[src/rtl/hyperbus_target.sv]
// HyperBus follower at word level: decodes the command/address, counts initial
// latency, and serves read/write bursts to a synchronous memory port plus ID0/CR0.
module hyperbus_target #(
    parameter int              WIDTH         = 8,
    parameter int              TACC_COUNT    = 5,
    parameter bit              FIXED_LATENCY = 1'b1,
    parameter int              WRAP_WORDS    = 16,
    parameter int              ADDR_LENGTH   = 32,
    parameter logic [15:0]     ID0_VALUE     = 16'h0c81,
    parameter logic [15:0]     CR0_RESET     = 16'h8f1f
) (
    input  logic                   clk,
    input  logic                   rst,
    input  logic                   hbus_rstn,
    input  logic                   hbus_csn,
    input  logic [2*WIDTH-1:0]     dq_i,
    output logic [2*WIDTH-1:0]     dq_o,
    output logic                   dq_oe,
    input  logic [1:0]             rwds_i,
    output logic [1:0]             rwds_o,
    output logic                   rwds_oe,
    output logic [ADDR_LENGTH-1:0] mem_adr,
    output logic                   mem_re,
    input  logic [2*WIDTH-1:0]     mem_rdat,
    output logic                   mem_we,
    output logic [2*WIDTH-1:0]     mem_wdat,
    output logic [1:0]             mem_be,
    output logic [15:0]            cr0,
    output logic [2:0]             o_dbg_state
);

    typedef enum logic [2:0] {
        S_IDLE    = 3'd0,
        S_CA      = 3'd1,
        S_LATENCY = 3'd2,
        S_READ    = 3'd3,
        S_WRITE   = 3'd4,
        S_REGWR   = 3'd5,
        S_DONE    = 3'd6
    } state_t;

    localparam logic [7:0] LAT_INIT =
        8'((FIXED_LATENCY ? 2 * TACC_COUNT : TACC_COUNT) - 1);
    localparam logic [ADDR_LENGTH-1:0] CR0_ADR   = ADDR_LENGTH'(32'h800);
    localparam logic [ADDR_LENGTH-1:0] WRAP_MASK = ADDR_LENGTH'(WRAP_WORDS - 1);

    state_t                   r_state;
    state_t                   w_next_state;
    logic [31:0]              r_ca_hi;
    logic                     r_ca_cnt;
    logic                     r_rw;
    logic                     r_as;
    logic                     r_lin;
    logic [ADDR_LENGTH-1:0]   r_adr;
    logic [7:0]               r_lat;
    logic [2*WIDTH-1:0]       r_dq_o;
    logic [15:0]              r_cr0;

    logic                     w_active;
    logic [31:0]              w_ca_adr;
    logic [ADDR_LENGTH-1:0]   w_adr_inc;
    logic [ADDR_LENGTH-1:0]   w_adr_next;
    logic [15:0]              w_reg_rdata;
    logic                     w_rd_load;
    logic                     w_rd_adv;
    logic                     w_wr;

    // r_ca_hi holds ca[47:16]; the last CA word is decoded straight from dq_i.
    assign w_active  = hbus_rstn & ~hbus_csn;
    assign w_ca_adr  = {r_ca_hi[28:0], dq_i[2:0]};
    assign w_adr_inc = r_adr + 1'b1;
    assign w_adr_next = r_lin ? w_adr_inc
                              : ((r_adr & ~WRAP_MASK) | (w_adr_inc & WRAP_MASK));

    // Read pipeline: memory prefetch starts one cycle before the register load.
    assign w_rd_load = (r_state == S_READ) || (r_state == S_LATENCY && r_lat == 8'd0 && r_rw);
    assign w_rd_adv  = w_active && r_rw &&
                       ((r_state == S_READ) ||
                        (r_state == S_LATENCY && (r_lat == 8'd0 || (r_lat == 8'd1 && !r_as))));
    assign w_wr      = w_active && (r_state == S_WRITE);

    always_comb begin
        w_reg_rdata = 16'h0000;
        if (r_adr == '0)
            w_reg_rdata = ID0_VALUE;
        else if (r_adr == CR0_ADR)
            w_reg_rdata = r_cr0;
    end

    always_ff @(posedge clk or posedge rst) begin
        if (rst)
            r_state <= S_IDLE;
        else
            r_state <= w_next_state;
    end

    always_comb begin
        w_next_state = r_state;
        if (!hbus_rstn || hbus_csn) begin
            w_next_state = S_IDLE;
        end else begin
            case (r_state)
                S_IDLE:    w_next_state = S_CA;
                S_CA:      if (r_ca_cnt)
                               w_next_state = (r_ca_hi[30] && !r_ca_hi[31]) ? S_REGWR : S_LATENCY;
                S_LATENCY: if (r_lat == 8'd0)
                               w_next_state = r_rw ? S_READ : S_WRITE;
                S_READ:    w_next_state = S_READ;
                S_WRITE:   w_next_state = S_WRITE;
                S_REGWR:   w_next_state = S_DONE;
                S_DONE:    w_next_state = S_DONE;
                default:   w_next_state = S_IDLE;
            endcase
        end
    end

    always_comb begin
        dq_oe       = 1'b0;
        dq_o        = '0;
        rwds_oe     = 1'b0;
        rwds_o      = 2'b00;
        mem_re      = w_rd_adv && !r_as;
        mem_we      = w_wr;
        mem_adr     = r_adr;
        mem_wdat    = '0;
        mem_be      = 2'b00;
        cr0         = r_cr0;
        o_dbg_state = r_state;
        case (r_state)
            S_CA: begin
                rwds_oe = 1'b1;
                rwds_o  = FIXED_LATENCY ? 2'b11 : 2'b00;
            end
            S_READ: begin
                dq_oe   = 1'b1;
                dq_o    = r_dq_o;
                rwds_oe = 1'b1;
                rwds_o  = 2'b10;
            end
            default: ;
        endcase
        // RWDS high on a write masks that byte.
        if (w_wr) begin
            mem_wdat = dq_i;
            mem_be   = ~rwds_i;
        end
    end

    always_ff @(posedge clk or posedge rst) begin
        if (rst) begin
            r_ca_hi  <= '0;
            r_ca_cnt <= 1'b0;
            r_rw     <= 1'b0;
            r_as     <= 1'b0;
            r_lin    <= 1'b0;
            r_adr    <= '0;
            r_lat    <= '0;
            r_dq_o   <= '0;
            r_cr0    <= CR0_RESET;
        end else if (!hbus_rstn) begin
            r_ca_hi  <= '0;
            r_ca_cnt <= 1'b0;
            r_rw     <= 1'b0;
            r_as     <= 1'b0;
            r_lin    <= 1'b0;
            r_adr    <= '0;
            r_lat    <= '0;
            r_dq_o   <= '0;
            r_cr0    <= CR0_RESET;
        end else begin
            if (r_state == S_IDLE && !hbus_csn) begin
                r_ca_hi[31:16] <= dq_i[15:0];
                r_ca_cnt       <= 1'b0;
            end
            if (r_state == S_CA) begin
                r_ca_cnt <= 1'b1;
                if (!r_ca_cnt) begin
                    r_ca_hi[15:0] <= dq_i[15:0];
                end else begin
                    r_rw  <= r_ca_hi[31];
                    r_as  <= r_ca_hi[30];
                    r_lin <= r_ca_hi[29];
                    r_adr <= ADDR_LENGTH'(w_ca_adr);
                    r_lat <= LAT_INIT;
                end
            end
            if (r_state == S_LATENCY && r_lat != 8'd0)
                r_lat <= r_lat - 8'd1;
            if (r_state == S_REGWR && w_active && r_adr == CR0_ADR)
                r_cr0 <= dq_i[15:0];
            if (w_rd_load && w_active)
                r_dq_o <= r_as ? (2*WIDTH)'(w_reg_rdata) : mem_rdat;
            if (w_rd_adv || w_wr)
                r_adr <= w_adr_next;
        end
    end

endmodule

[config.mk]
export PLATFORM = ihp-sg13g2
export DESIGN_NAME = hyperbus_target
export DESIGN_NICKNAME = d
export VERILOG_FILES = /design/src/rtl/hyperbus_target.sv
export SDC_FILE = /design/constraint.sdc
export NUM_CORES = 1
export LEC_CHECK = 0
export ABC_CLOCK_PERIOD_IN_PS = 2630
export BUFFER_PORTS_ARGS = -buffer_cell sg13g2_buf_2
export CAP_MARGIN = 0
export CORE_MARGIN = 22
export CORE_UTILIZATION = 55
export CTS_CLUSTER_SIZE = 4
export DETAILED_ROUTE_END_ITERATION = 12
export PLACE_DENSITY_LB_ADDON = 0.05
export SLEW_MARGIN = 20
export SYNTH_ARGS = -nofsm -noshare
export SYNTH_HDL_FRONTEND = slang
export SYNTH_SLANG_ARGS = --single-unit
[constraint.sdc]
create_clock -name clk -period 2.63 [get_ports clk]
set_input_delay 0.1315 -clock clk [delete_from_list [all_inputs] [get_ports clk]]
set_output_delay 0.1315 -clock clk [all_outputs]
set_load 0.05 [all_outputs]
Yosys cells after proc, flatten, opt, wreduce, memory -nomap -nowiden

Index checks and enable logic that the tools add are counted.

Add/subtract/negate cells: 2
Multiply operators: 0
Div/mod/pow operators: 0
Order comparisons: 0
Equal/unequal tests: 21
Shift-type cells: 0
Mux-type cells: 44
Bitwise operators: 4
Reduce and logical (&&, ||, !) cells: 34

Operator list:

| kind                                                                    | count |
|---|---|
| 16-bit 2-to-1 mux                                                       | 12 |
| 32-bit 2-to-1 mux                                                       | 6 |
| 32-bit by 1-bit adder with 32-bit output, second input constant         | 1 |
| 32-bit by 12-bit equality test with 1-bit output, second input constant | 1 |
| 32-bit zero test                                                        | 1 |
| 8-bit 2-to-1 mux                                                        | 4 |
| 32-bit by 4-bit OR with 32-bit output                                   | 1 |
| 3-bit by 1-bit != test with 1-bit output, second input constant         | 6 |
| 3-bit one-hot mux with 6 select lines                                   | 1 |
| 3-bit 2-to-1 mux                                                        | 5 |
| 1-bit logical AND                                                       | 14 |
| 1-bit 2-to-1 mux                                                        | 14 |
| 2-bit by 1-bit != test with 1-bit output, second input constant         | 5 |
| 2-bit AND reduction                                                     | 5 |
| 3-bit equality test, second input constant                              | 3 |
| 8-bit by 1-bit equality test with 1-bit output, second input constant   | 1 |
| 8-bit zero test                                                         | 1 |
| 8-bit nonzero test                                                      | 1 |
| 8-bit by 1-bit subtractor with 8-bit output, second input constant      | 1 |
| 3-bit by 2-bit equality test with 1-bit output, second input constant   | 2 |
| 1-bit logical OR                                                        | 5 |
| 1-bit zero test                                                         | 4 |
| 2-bit one-hot mux with 2 select lines                                   | 1 |
| 2-bit OR reduction                                                      | 2 |
| 8 further kinds                                                         | 8 |

Bits in registers: 111
Latch bits: 0
RAM bits: 0
Bits in read-only memories: 0
Bits of input ports: 38
Logic and storage cells: 116
Memories kept: 0

Longest topological paths before layout

Gate-level depths: netlist of the first run.

Word-level depth: 9
Gate-level depth with buffers: 11
Gate-level depth less buffers: 6

Worst setup path after synthesis of the first run

No wires, ideal clock.

Path type: flip-flop to output port
Start: register r_state[1], in the netlist o_dbg_state[1]
End: output mem_re
Arrival: 1.473 ns
Data required time: 2.499 ns
Path slack: 1.025 ns
Stages on the path, launching flop included: 6
Cells stage by stage: dfrbpq_1 -> buf_4 -> nor2b_1 -> nand2_1 -> and2_1 -> nor4_1

Word-level cells in the longest chain between the ends: 5

Ends and longest elaborated chain:

| element                                        | RTL line | source |
|---|---|---|
| from (decl)                                    | 47       | `state_t r_state;` |
| from (signal assigned)                         | 94       | `r_state <= w_next_state;` |
| 3-bit by 2-bit equality test with 1-bit output | 79       | `(r_state == S_LATENCY && (r_lat == 8'd0 \|\| (r_lat == 8'd1 && !r_as))));` |
| 1-bit logical AND                              | 79       |  |
| 1-bit logical OR (*)                           | 78       | `((r_state == S_READ) \|\|` |
| 1-bit logical AND (*)                          | 77       | `assign w_rd_adv = w_active && r_rw &&` |
| 1-bit logical AND (*)                          | 122      | `mem_re = w_rd_adv && !r_as;` |
| to (decl)                                      | 23       | `output logic mem_re,` |

Mark *: on every way between the ends. The rest lies on a longest branch, timed or not.

Worst setup path in the final report of the first run

Start: register r_state[2], in the netlist o_dbg_state[2]
End: output mem_wdat[11]

Word-level cells in the longest chain between the ends: 3

Ends and longest elaborated chain:

| element             | RTL line | source |
|---|---|---|
| 3-bit equality test | 80       | `assign w_wr = w_active && (r_state == S_WRITE);` |
| 1-bit logical AND   | 80       |  |
| 16-bit 2-to-1 mux   | 143      | `if (w_wr) begin` |
| to (decl)           | 26       | `output logic [2*WIDTH-1:0] mem_wdat,` |

Every way passes these cells.

==> results.yml, run 1 <==
outcome:
  status: "finished with violations"
  violations: "fanout limit"
yosys:
  ys_ff_latch: 111
  seq_area_frac_synth_pct: 48.1
  synth_area_um2: 11300
  synth_nets: 771
  synth_cell_types: 34
  synthCells: 733
  synth_ff_type: "dfrbpq_1"
  yosys_warnings: 1
  avgSynthCellArea_um2: 15.4
floorplanning:
  die-area_um2: 35100
  taps: 0
  coreArea_um2: 20000
  io_pins: 129
  die_h_um: 187
  start_util_pct: 56.5
  fp.dieW_um: 187
  fp-row-count: 37
placed_design:
  dpl.hpwl_um: 21800
  place.gp.congestion: 0.570
  numPortBuffers: 128
  pre_cts_slack_ns: 0.748
worst_setup_path:
  worstPathMaxFanout: 7
  cp.arrival_ns: 1.91
  end_kind: "output port"
  worst_setup_path_start_kind: "flop"
  crit_type: "reg -> out"
  crit_required_ns: 2.50
sta:
  setup_tns_ns: 0
  drv_fanout: 1
  hold_viol: 0
  min_period_over_period_pct: 77.5
  finalSetupViolCount: 0
  tightest_slew_ns: 0.572
  min_period_ns: 2.04
  setup_slack_ns: 0.591
  rsz0062_at_grt: "false"
  slew_violations: 0
  slew_headroom_pct: 77.2
  skew_ns: 0.00497
  max_freq_ghz: 0.491
clock_tree:
  cts_resized: 0
  cts_buffers: 17
  clock_sinks: 111
  cts_hold_buf: 0
  clk_latency_ns: 0.29
  h-tree-depth: 4
  post_cts.repair.setup_buffers: 0
  root_buffer: "buf_8"
  cts_tree: "built"
  clockBufferDepth: 2
  path_clk_slew_ns: 0.03
power_and_ir_drop:
  irDropWorstVdd_uv: 6270
  p_switching_uw: 632
  power_frac_seq_pct: 59.7
  switching_share_pct: 16.1
  clkPwrFrac_pct: 35.3
  power.density_nw_per_um2: 299
  p_leak_uw: 0.502
  comb_power_share_pct: 5.0
  internal_power_uw: 3300
global_route:
  grt_pass1_vias: 5968
  gr-total-overflow: 0
  antenna_found_initial: 0
  grt_first_pass_wirelength_um: 42500
  grt_util_all_layers_pct: 10.4
  grt_max_degree: 17
detailed_routing:
  drtIter0Drc: 403
  wl_metal2_um: 13700
  wl_per_cell_um: 30.9
  via_count: 5924
  vias_per_cell: 6.60
  detail-route-antenna-nets: 0
  route.detailed.drc: 0
  wirelength_um: 27700
  firstDrtPassIters: 4
  wl_metal3_um: 13200
  dr_wl_metal4_um: 864
final_layout:
  mostFrequentLayoutCells: "buf_2 (129), dfrbpq_1 (111), nand2_1 (95)"
  syn2layout_area_growth_pct: 16.4
  fin_nets: 937
  final_common_cell: "buf_2"
  diodes: 0
  nFillCells: 1021
  drive_above_1_share_pct: 17.8
run:
  drv_cap: 0
worst_hold_path:
  worstHoldPathType: "in -> reg"
power groups by stage:
| stage | Combinational, uW | Sequential, uW | Clock (uW) |
|---|---|---|---|
| 4_1_cts | 196 | 2350 | 1400 |
| 5_1_grt | 217 | 2350 | 1460 |
| 3_3_place_gp | 191 | 2370 | 0 |
| 3_5_place_dp | 195 | 2370 | 0 |
| 6_report | 198 | 2350 | 1390 |
| 2_1_floorplan | 114 | 2370 | 0 |
cell type report:
cell class                      count  area (um^2)  share of cell area, %
Sequential cell                   111         5440                   41.3
Timing Repair Buffer              203         1710                   13.0
Multi-Input combinational cell    527         5040                   38.3
Clock buffer                       17          749                   5.70
Inverter                           39          212                   1.61
Clock inverter                      1         5.44                 0.0414
cell usage after synthesis (6+ instances only):
cell	count	share of area, %
inv_1	39	1.9
and4_1	6	0.77
dfrbpq_1	111	48
buf_8	8	1.7
nor2b_1	10	0.80
o21ai_1	46	3.7
nand3_1	29	2.3
buf_1	30	1.9
a21o_1	9	1.0
nand2_1	95	6.1
nor4_2	8	1.5
a21oi_1	85	6.8
nand2b_1	33	2.7
a221oi_1	9	1.2
and3_1	8	0.90
a22oi_1	27	2.6
mux2_1	13	2.1
buf_4	7	0.90
nor2_1	45	2.9
and2_1	45	3.6
nor4_1	7	0.67
nand4_1	14	1.3
buf_2	11	0.88
nor3_1	19	1.5
path summary, 6_finish.rpt:
| path | to | cells after the start | start | slack [ns] |
|---|---|---|---|---|
| min reg2reg | r_dq_o[1] | 1 | cr0[1] | 0.28 |
| min | cr0[6] | 3 | dq_i[6] | 0.04 |
| max | mem_wdat[11] | 7 | o_dbg_state[2] | 0.59 |
| min in group asynchronous | r_ca_hi[27] | 3 | rst | 0.38 |
| max reg2reg | mem_adr[30] | 7 | r_lat[2] | 0.69 |
| max in group asynchronous | mem_adr[15] | 5 | rst | 1.67 |
sequential cells by signal, summed over array words and instances (netlist names):
name         count
cr0             16
mem_adr         32
o_dbg_state      3
r_as             1
r_ca_cnt         1
r_ca_hi         32
r_dq_o          16
r_lat            8
r_lin            1
r_rw             1
critical path, stage by stage, from the launching register on:
cell and delay (ns):
dfrbpq_1 0.21, buf_1 0.15, nand3b_1 0.25, nor2_1 0.34, buf_1 0.21, buf_1 0.19
and2_1 0.13, buf_2 0.14
stage by stage:
stage                     cells  hold WS [ns]  total power (uW)  utilization [%]  cell area (um^2)
after CTS                   898        0.0216              3940             65.7             13200
after global routing        898        0.0245              4020             65.7             13200
after detailed placement    880         0.275              2560             62.0             12400
final                       898        0.0383              3930             65.7             13200
after floorplan             733         0.237              2490                -             11300
after global placement      880         0.274              2560             62.0             12400
cells by family (layout without fill, tap and decap cells):
kind of cell,count (synthesis),in the layout,share of synthesized area (%)
flip-flops,111,111,48.1
multiplexers,13,13,2.09
buffers and inverters,95,260,7.26
AND/OR/NAND/NOR,334,334,26.7
AO/OA/AOI/OAI,177,177,15.4
XOR/XNOR,3,3,0.386
routing by layer:
layer   global-route usage (%)  part of all wire [%]
Metal5                       0                 0.036
Metal4                  0.0378                   3.1
Metal3                    17.1                    48
Metal2                    25.4                    49
(Power assumes the default switching activity.)
==> inputs of run 2 (changes only) <==
Settings changed: ABC_CLOCK_PERIOD_IN_PS 2630 to 2100.
Clock period 2.63 ns to 2.1 ns, I/O delays scaled along.
==> run 2 against run 1 <==
Against the previous run:
- the run still ends with fanout limit unresolved
- critical path type is now reg -> reg
- register-to-register slack worse by 0.38 ns
- highest routed layer unchanged
- total power grew 26%
- critical path depth shrank 1
==> results.yml, run 2 (same netlist as run 1, synthesis figures left out) <==
outcome:
  status: "finished with violations"
  violations: "fanout limit"
detailed_routing:
  wl_metal2_um: 13700
  via_count: 6026
  wl_per_cell_um: 30.8
  dr_wl_metal4_um: 1200
  dr.max_layer_used: "Metal5"
  wl_metal3_um: 13300
  firstDrtPassIters: 5
  wirelength_um: 28200
  vias_per_cell: 6.59
  detail-route-antenna-nets: 0
  drtIter0Drc: 374
  route.detailed.drc: 0
power_and_ir_drop:
  finalPower_uw: 4950
  comb_power_share_pct: 5.3
  internal_power_uw: 4150
  switching_share_pct: 16.2
  power_frac_seq_pct: 59.4
  power.density_nw_per_um2: 369
  clkPwrFrac_pct: 35.3
  p_leak_uw: 0.496
  irDropWorstVdd_uv: 30000
  p_switching_uw: 800
sta:
  slew_violations: 0
  min_period_ns: 1.79
  skew_ns: 0.0147
  slew_headroom_pct: 81.7
  drv_fanout: 1
  max_freq_ghz: 0.559
  rsz0062_at_grt: "false"
  worst_hold_slack_ns: 0.0151
  setup_tns_ns: 0
  tightest_slew_ns: 0.460
  finalSetupViolCount: 0
  min_period_over_period_pct: 85.1
  hold_viol: 0
floorplanning:
  taps: 0
  fp.dieW_um: 187
  start_util_pct: 56.5
  fp-row-count: 37
  io_pins: 129
  die_h_um: 187
  coreArea_um2: 20000
  die-area_um2: 35100
clock_tree:
  clock_sinks: 111
  root_buffer: "buf_8"
  cts_tree: "built"
  cts_resized: 0
  path_clk_slew_ns: 0.03
  cts_buffers: 17
  clk_latency_ns: 0.30
  h-tree-depth: 4
  clockBufferDepth: 2
final_layout:
  fin_util_pct: 67.0
  syn2layout_area_growth_pct: 18.7
  mostFrequentLayoutCells: "buf_2 (135), dfrbpq_1 (111), nand2_1 (95)"
  fin_nets: 954
  final_common_cell: "buf_2"
  diodes: 0
  drive_above_1_share_pct: 18.6
global_route:
  gr-total-overflow: 0
  grt_util_all_layers_pct: 10.5
  antenna_found_initial: 0
  grt_max_degree: 17
  grt_first_pass_wirelength_um: 42900
  grt_pass1_vias: 6065
worst_hold_path:
  worstHoldPathType: "in -> reg"
placed_design:
  numPortBuffers: 128
  dpl.hpwl_um: 22000
  place.gp.congestion: 0.581
worst_setup_path:
  worstPathMaxFanout: 7
  worst_setup_path_start_kind: "flop"
  crit_type: "reg -> reg"
  cp.arrival_ns: 1.96
  crit_required_ns: 2.28
  end_kind: "flop"
run:
  drv_cap: 0
[run 2: timing repair]
action                                 in CTS  in global routing
hold buffers                                3                  7
setup buffers                               0                  0
endpoints found under the hold margin       3                  7
[run 2: cell type report]
type	count	area [um^2]
timing repair buffer	220	1960
clock inverter	1	5.44
clock buffer	17	749
fill	979	6600
multi-input combinational	527	5040
sequential	111	5440
inverter	39	214
[run 2: worst max-delay path, cell delays in order (launching register included)]
cell and delay, ns:
dfrbpq_1 0.23, nor4_1 0.19, nand4_1 0.31, nor4_2 0.47, buf_1 0.24, mux2_1 0.19, nor2_1 0.06
[run 2: metal layers]
| layer | global-route usage (%) | up-vias |
|---|---|---|
| Metal4 | 0.0756 | 2 |
| Metal5 | 0 | - |
| Metal2 | 25.5 | 2844 |
| Metal1 | - | 2967 |
| Metal3 | 17.5 | 213 |
[run 2: through the flow]
stage,cell area [um^2],worst slack (ns),instances
finish,13400,0.312,915
global route,13400,0.0996,915
CTS,13300,0.294,908
detailed placement,12500,0.380,887
global placement,12500,0.431,887
floorplan,11300,0.521,733
[run 2: final timing paths]
path,endpoint,depth (start not counted),startpoint,slack [ns]
min in group asynchronous,r_ca_hi[6],2,rst,0.08
min,cr0[5],3,dq_i[5],0.02
max reg2reg,cr0[3],6,mem_adr[13],0.31
min reg2reg,r_dq_o[2],1,cr0[2],0.28
max in group asynchronous,mem_adr[12],5,rst,1.39
max,cr0[3],6,mem_adr[13],0.31
[run 2: power by group through the flow]
stage | clock, uW | sequential (uW) | combinational [uW]
after floorplan | 0 | 2960 | 143
after global placement | 0 | 2960 | 243
after detailed placement | 0 | 2970 | 249
after CTS | 1760 | 2940 | 254
after global routing | 1840 | 2940 | 287
final | 1750 | 2940 | 263
==> inputs of run 3 (changes only) <==
Settings changed: MAX_ROUTING_LAYER set to Metal4.
==> run 3 against run 2 <==
Against the previous run:
- the flow still finishes with violations (fanout limit)
- clock power hardly changed
- first-iteration DRC count is 2.9% lower
- core utilization is 0.082 points lower
- worst hold slack worse by 0.00079 ns
- flip-flop and latch count stayed put
- clock skew is 0.0023 ns lower
- routed wire length hardly changed
- maximum frequency is 0.45% lower
- via count is 1.1% lower
- global-route usage is 4.1 points higher
- critical path depth stayed put
- sequential share of layout area hardly changed
- critical endpoint unchanged
==> results.yml, run 3 (same netlist as run 1, synthesis figures left out) <==
detailed_routing:
  drtIter0Drc: 363
  via_count: 5957
  firstDrtPassIters: 5
  wl_metal2_um: 14100
  wl_metal3_um: 13200
  wirelength_um: 28200
  dr_wl_metal4_um: 913
  wl_per_cell_um: 30.9
  detail-route-antenna-nets: 0
  route.detailed.drc: 0
  vias_per_cell: 6.52
worst_setup_path:
  timing.rr.start: "mem_adr[18]"
  end_kind: "flop"
  r2r_cells: 6
  worstPathMaxFanout: 6
  ff2ff_setup_slack_ns: 0.30
  cp.arrival_ns: 1.97
  crit_required_ns: 2.28
  crit_type: "reg -> reg"
  r2r-end: "cr0[3]"
  worst_setup_path_start_kind: "flop"
global_route:
  grt_util_all_layers_pct: 14.7
  grt_pass1_vias: 6108
  gr-total-overflow: 0
  grt_first_pass_wirelength_um: 42900
  grt_max_degree: 17
  antenna_found_initial: 0
floorplanning:
  start_util_pct: 56.5
  fp.dieW_um: 187
  die_h_um: 187
  die-area_um2: 35100
  taps: 0
  coreArea_um2: 20000
  fp-row-count: 37
  io_pins: 129
sta:
  setup_tns_ns: 0
  slew_violations: 0
  rsz0062_at_grt: "false"
  finalSetupViolCount: 0
  tightest_slew_ns: 0.455
  min_period_ns: 1.80
  slew_headroom_pct: 81.9
  max_freq_ghz: 0.557
  hold_viol: 0
  skew_ns: 0.0124
  min_period_over_period_pct: 85.5
  drv_fanout: 1
worst_hold_path:
  worstHoldPathType: "in -> reg"
  holdPathEnd: "r_ca_hi[21]"
  hold_path_depth: 3
  min_from: "dq_i[5]"
power_and_ir_drop:
  clkPwrFrac_pct: 35.4
  power.density_nw_per_um2: 370
  irDropWorstVdd_uv: 30000
  finalPower_uw: 4950
  comb_power_share_pct: 5.3
  power_frac_seq_pct: 59.3
  p_leak_uw: 0.496
  internal_power_uw: 4150
  p_switching_uw: 805
  switching_share_pct: 16.2
placed_design:
  dpl.hpwl_um: 22000
  place.gp.congestion: 0.728
  numPortBuffers: 128
  dp_cells: 887
final_layout:
  syn2layout_area_growth_pct: 18.6
  diodes: 0
  mostFrequentLayoutCells: "buf_2 (135), dfrbpq_1 (111), nand2_1 (95)"
  ff_latch_area_um2: 5440
  final_common_cell: "buf_2"
  layout.cells.non_filler: 914
  nFillCells: 981
  multi_input_area_um2: 5040
  fin_nets: 953
  fin_util_pct: 66.9
  drive_above_1_share_pct: 18.6
clock_tree:
  cts_resized: 0
  h-tree-depth: 4
  cts_tree: "built"
  clock_sinks: 111
  clockBufferDepth: 2
  post_cts.repair.setup_buffers: 0
  path_clk_slew_ns: 0.03
  clk_latency_ns: 0.30
  root_buffer: "buf_8"
  cts_buffers: 17
outcome:
  violations: "fanout limit"
  status: "finished with violations"
run:
  drv_cap: 0
-- run 3: worst max-delay path: stages (launching register included) --
cell and delay [ns]:
dfrbpq_1 0.23, nor4_1 0.20, nand4_1 0.30, nor4_2 0.46, buf_1 0.24, mux2_1 0.19, nor2_1 0.06
-- run 3: timing repair --
action,CTS,global route
hold buffers,3,6
endpoints found under the hold margin,3,6
endpoints found under the setup margin,0,0
-- run 3: how the worst max path moves through the flow --
stage / from / endpoint / slack (ns) / cells past startpoint
global placement: mem_adr[4] / cr0[0] / 0.43 / 6
floorplan: o_dbg_state[1] / mem_adr[23] / 0.52 / 7
finish: mem_adr[18] / cr0[3] / 0.30 / 6
CTS: o_dbg_state[1] / mem_wdat[11] / 0.29 / 6
detailed placement: mem_adr[13] / cr0[3] / 0.38 / 6
global route: o_dbg_state[1] / mem_wdat[8] / 0.10 / 6
-- run 3: per-layer routing --
layer	part of all wire, %	vias up	track usage, %
Metal5	0	-	-
Metal4	3.2	0	0.0630
Metal3	47	178	17.5
Metal2	50	2818	25.5
Metal1	-	2961	-
-- run 3: area by class of cell --
class / count / share of cell area [%]
flip-flops and latches: 111 / 40.6
multi-input cells: 527 / 37.6
inverters: 39 / 1.60
clock buffers: 17 / 5.60
repair buffers: 219 / 14.5
clock inverters: 1 / 0.0406
-- run 3: power groups by stage --
| stage | Clock [uW] | Combinational [uW] | Sequential (uW) |
|---|---|---|---|
| floorplan | 0 | 143 | 2960 |
| global placement | 0 | 243 | 2960 |
| detailed placement | 0 | 249 | 2970 |
| CTS | 1760 | 254 | 2940 |
| global route | 1840 | 285 | 2940 |
| finish | 1750 | 263 | 2940 |
-- run 3: through the flow --
stage / setup WS [ns] / hold WS (ns) / area [um^2]
after floorplan: 0.521 / 0.211 / 11300
after global placement: 0.431 / 0.273 / 12500
after detailed placement: 0.380 / 0.273 / 12500
after CTS: 0.294 / 0.000187 / 13300
after global routing: 0.105 / 0.00399 / 13400
final: 0.304 / 0.0143 / 13400
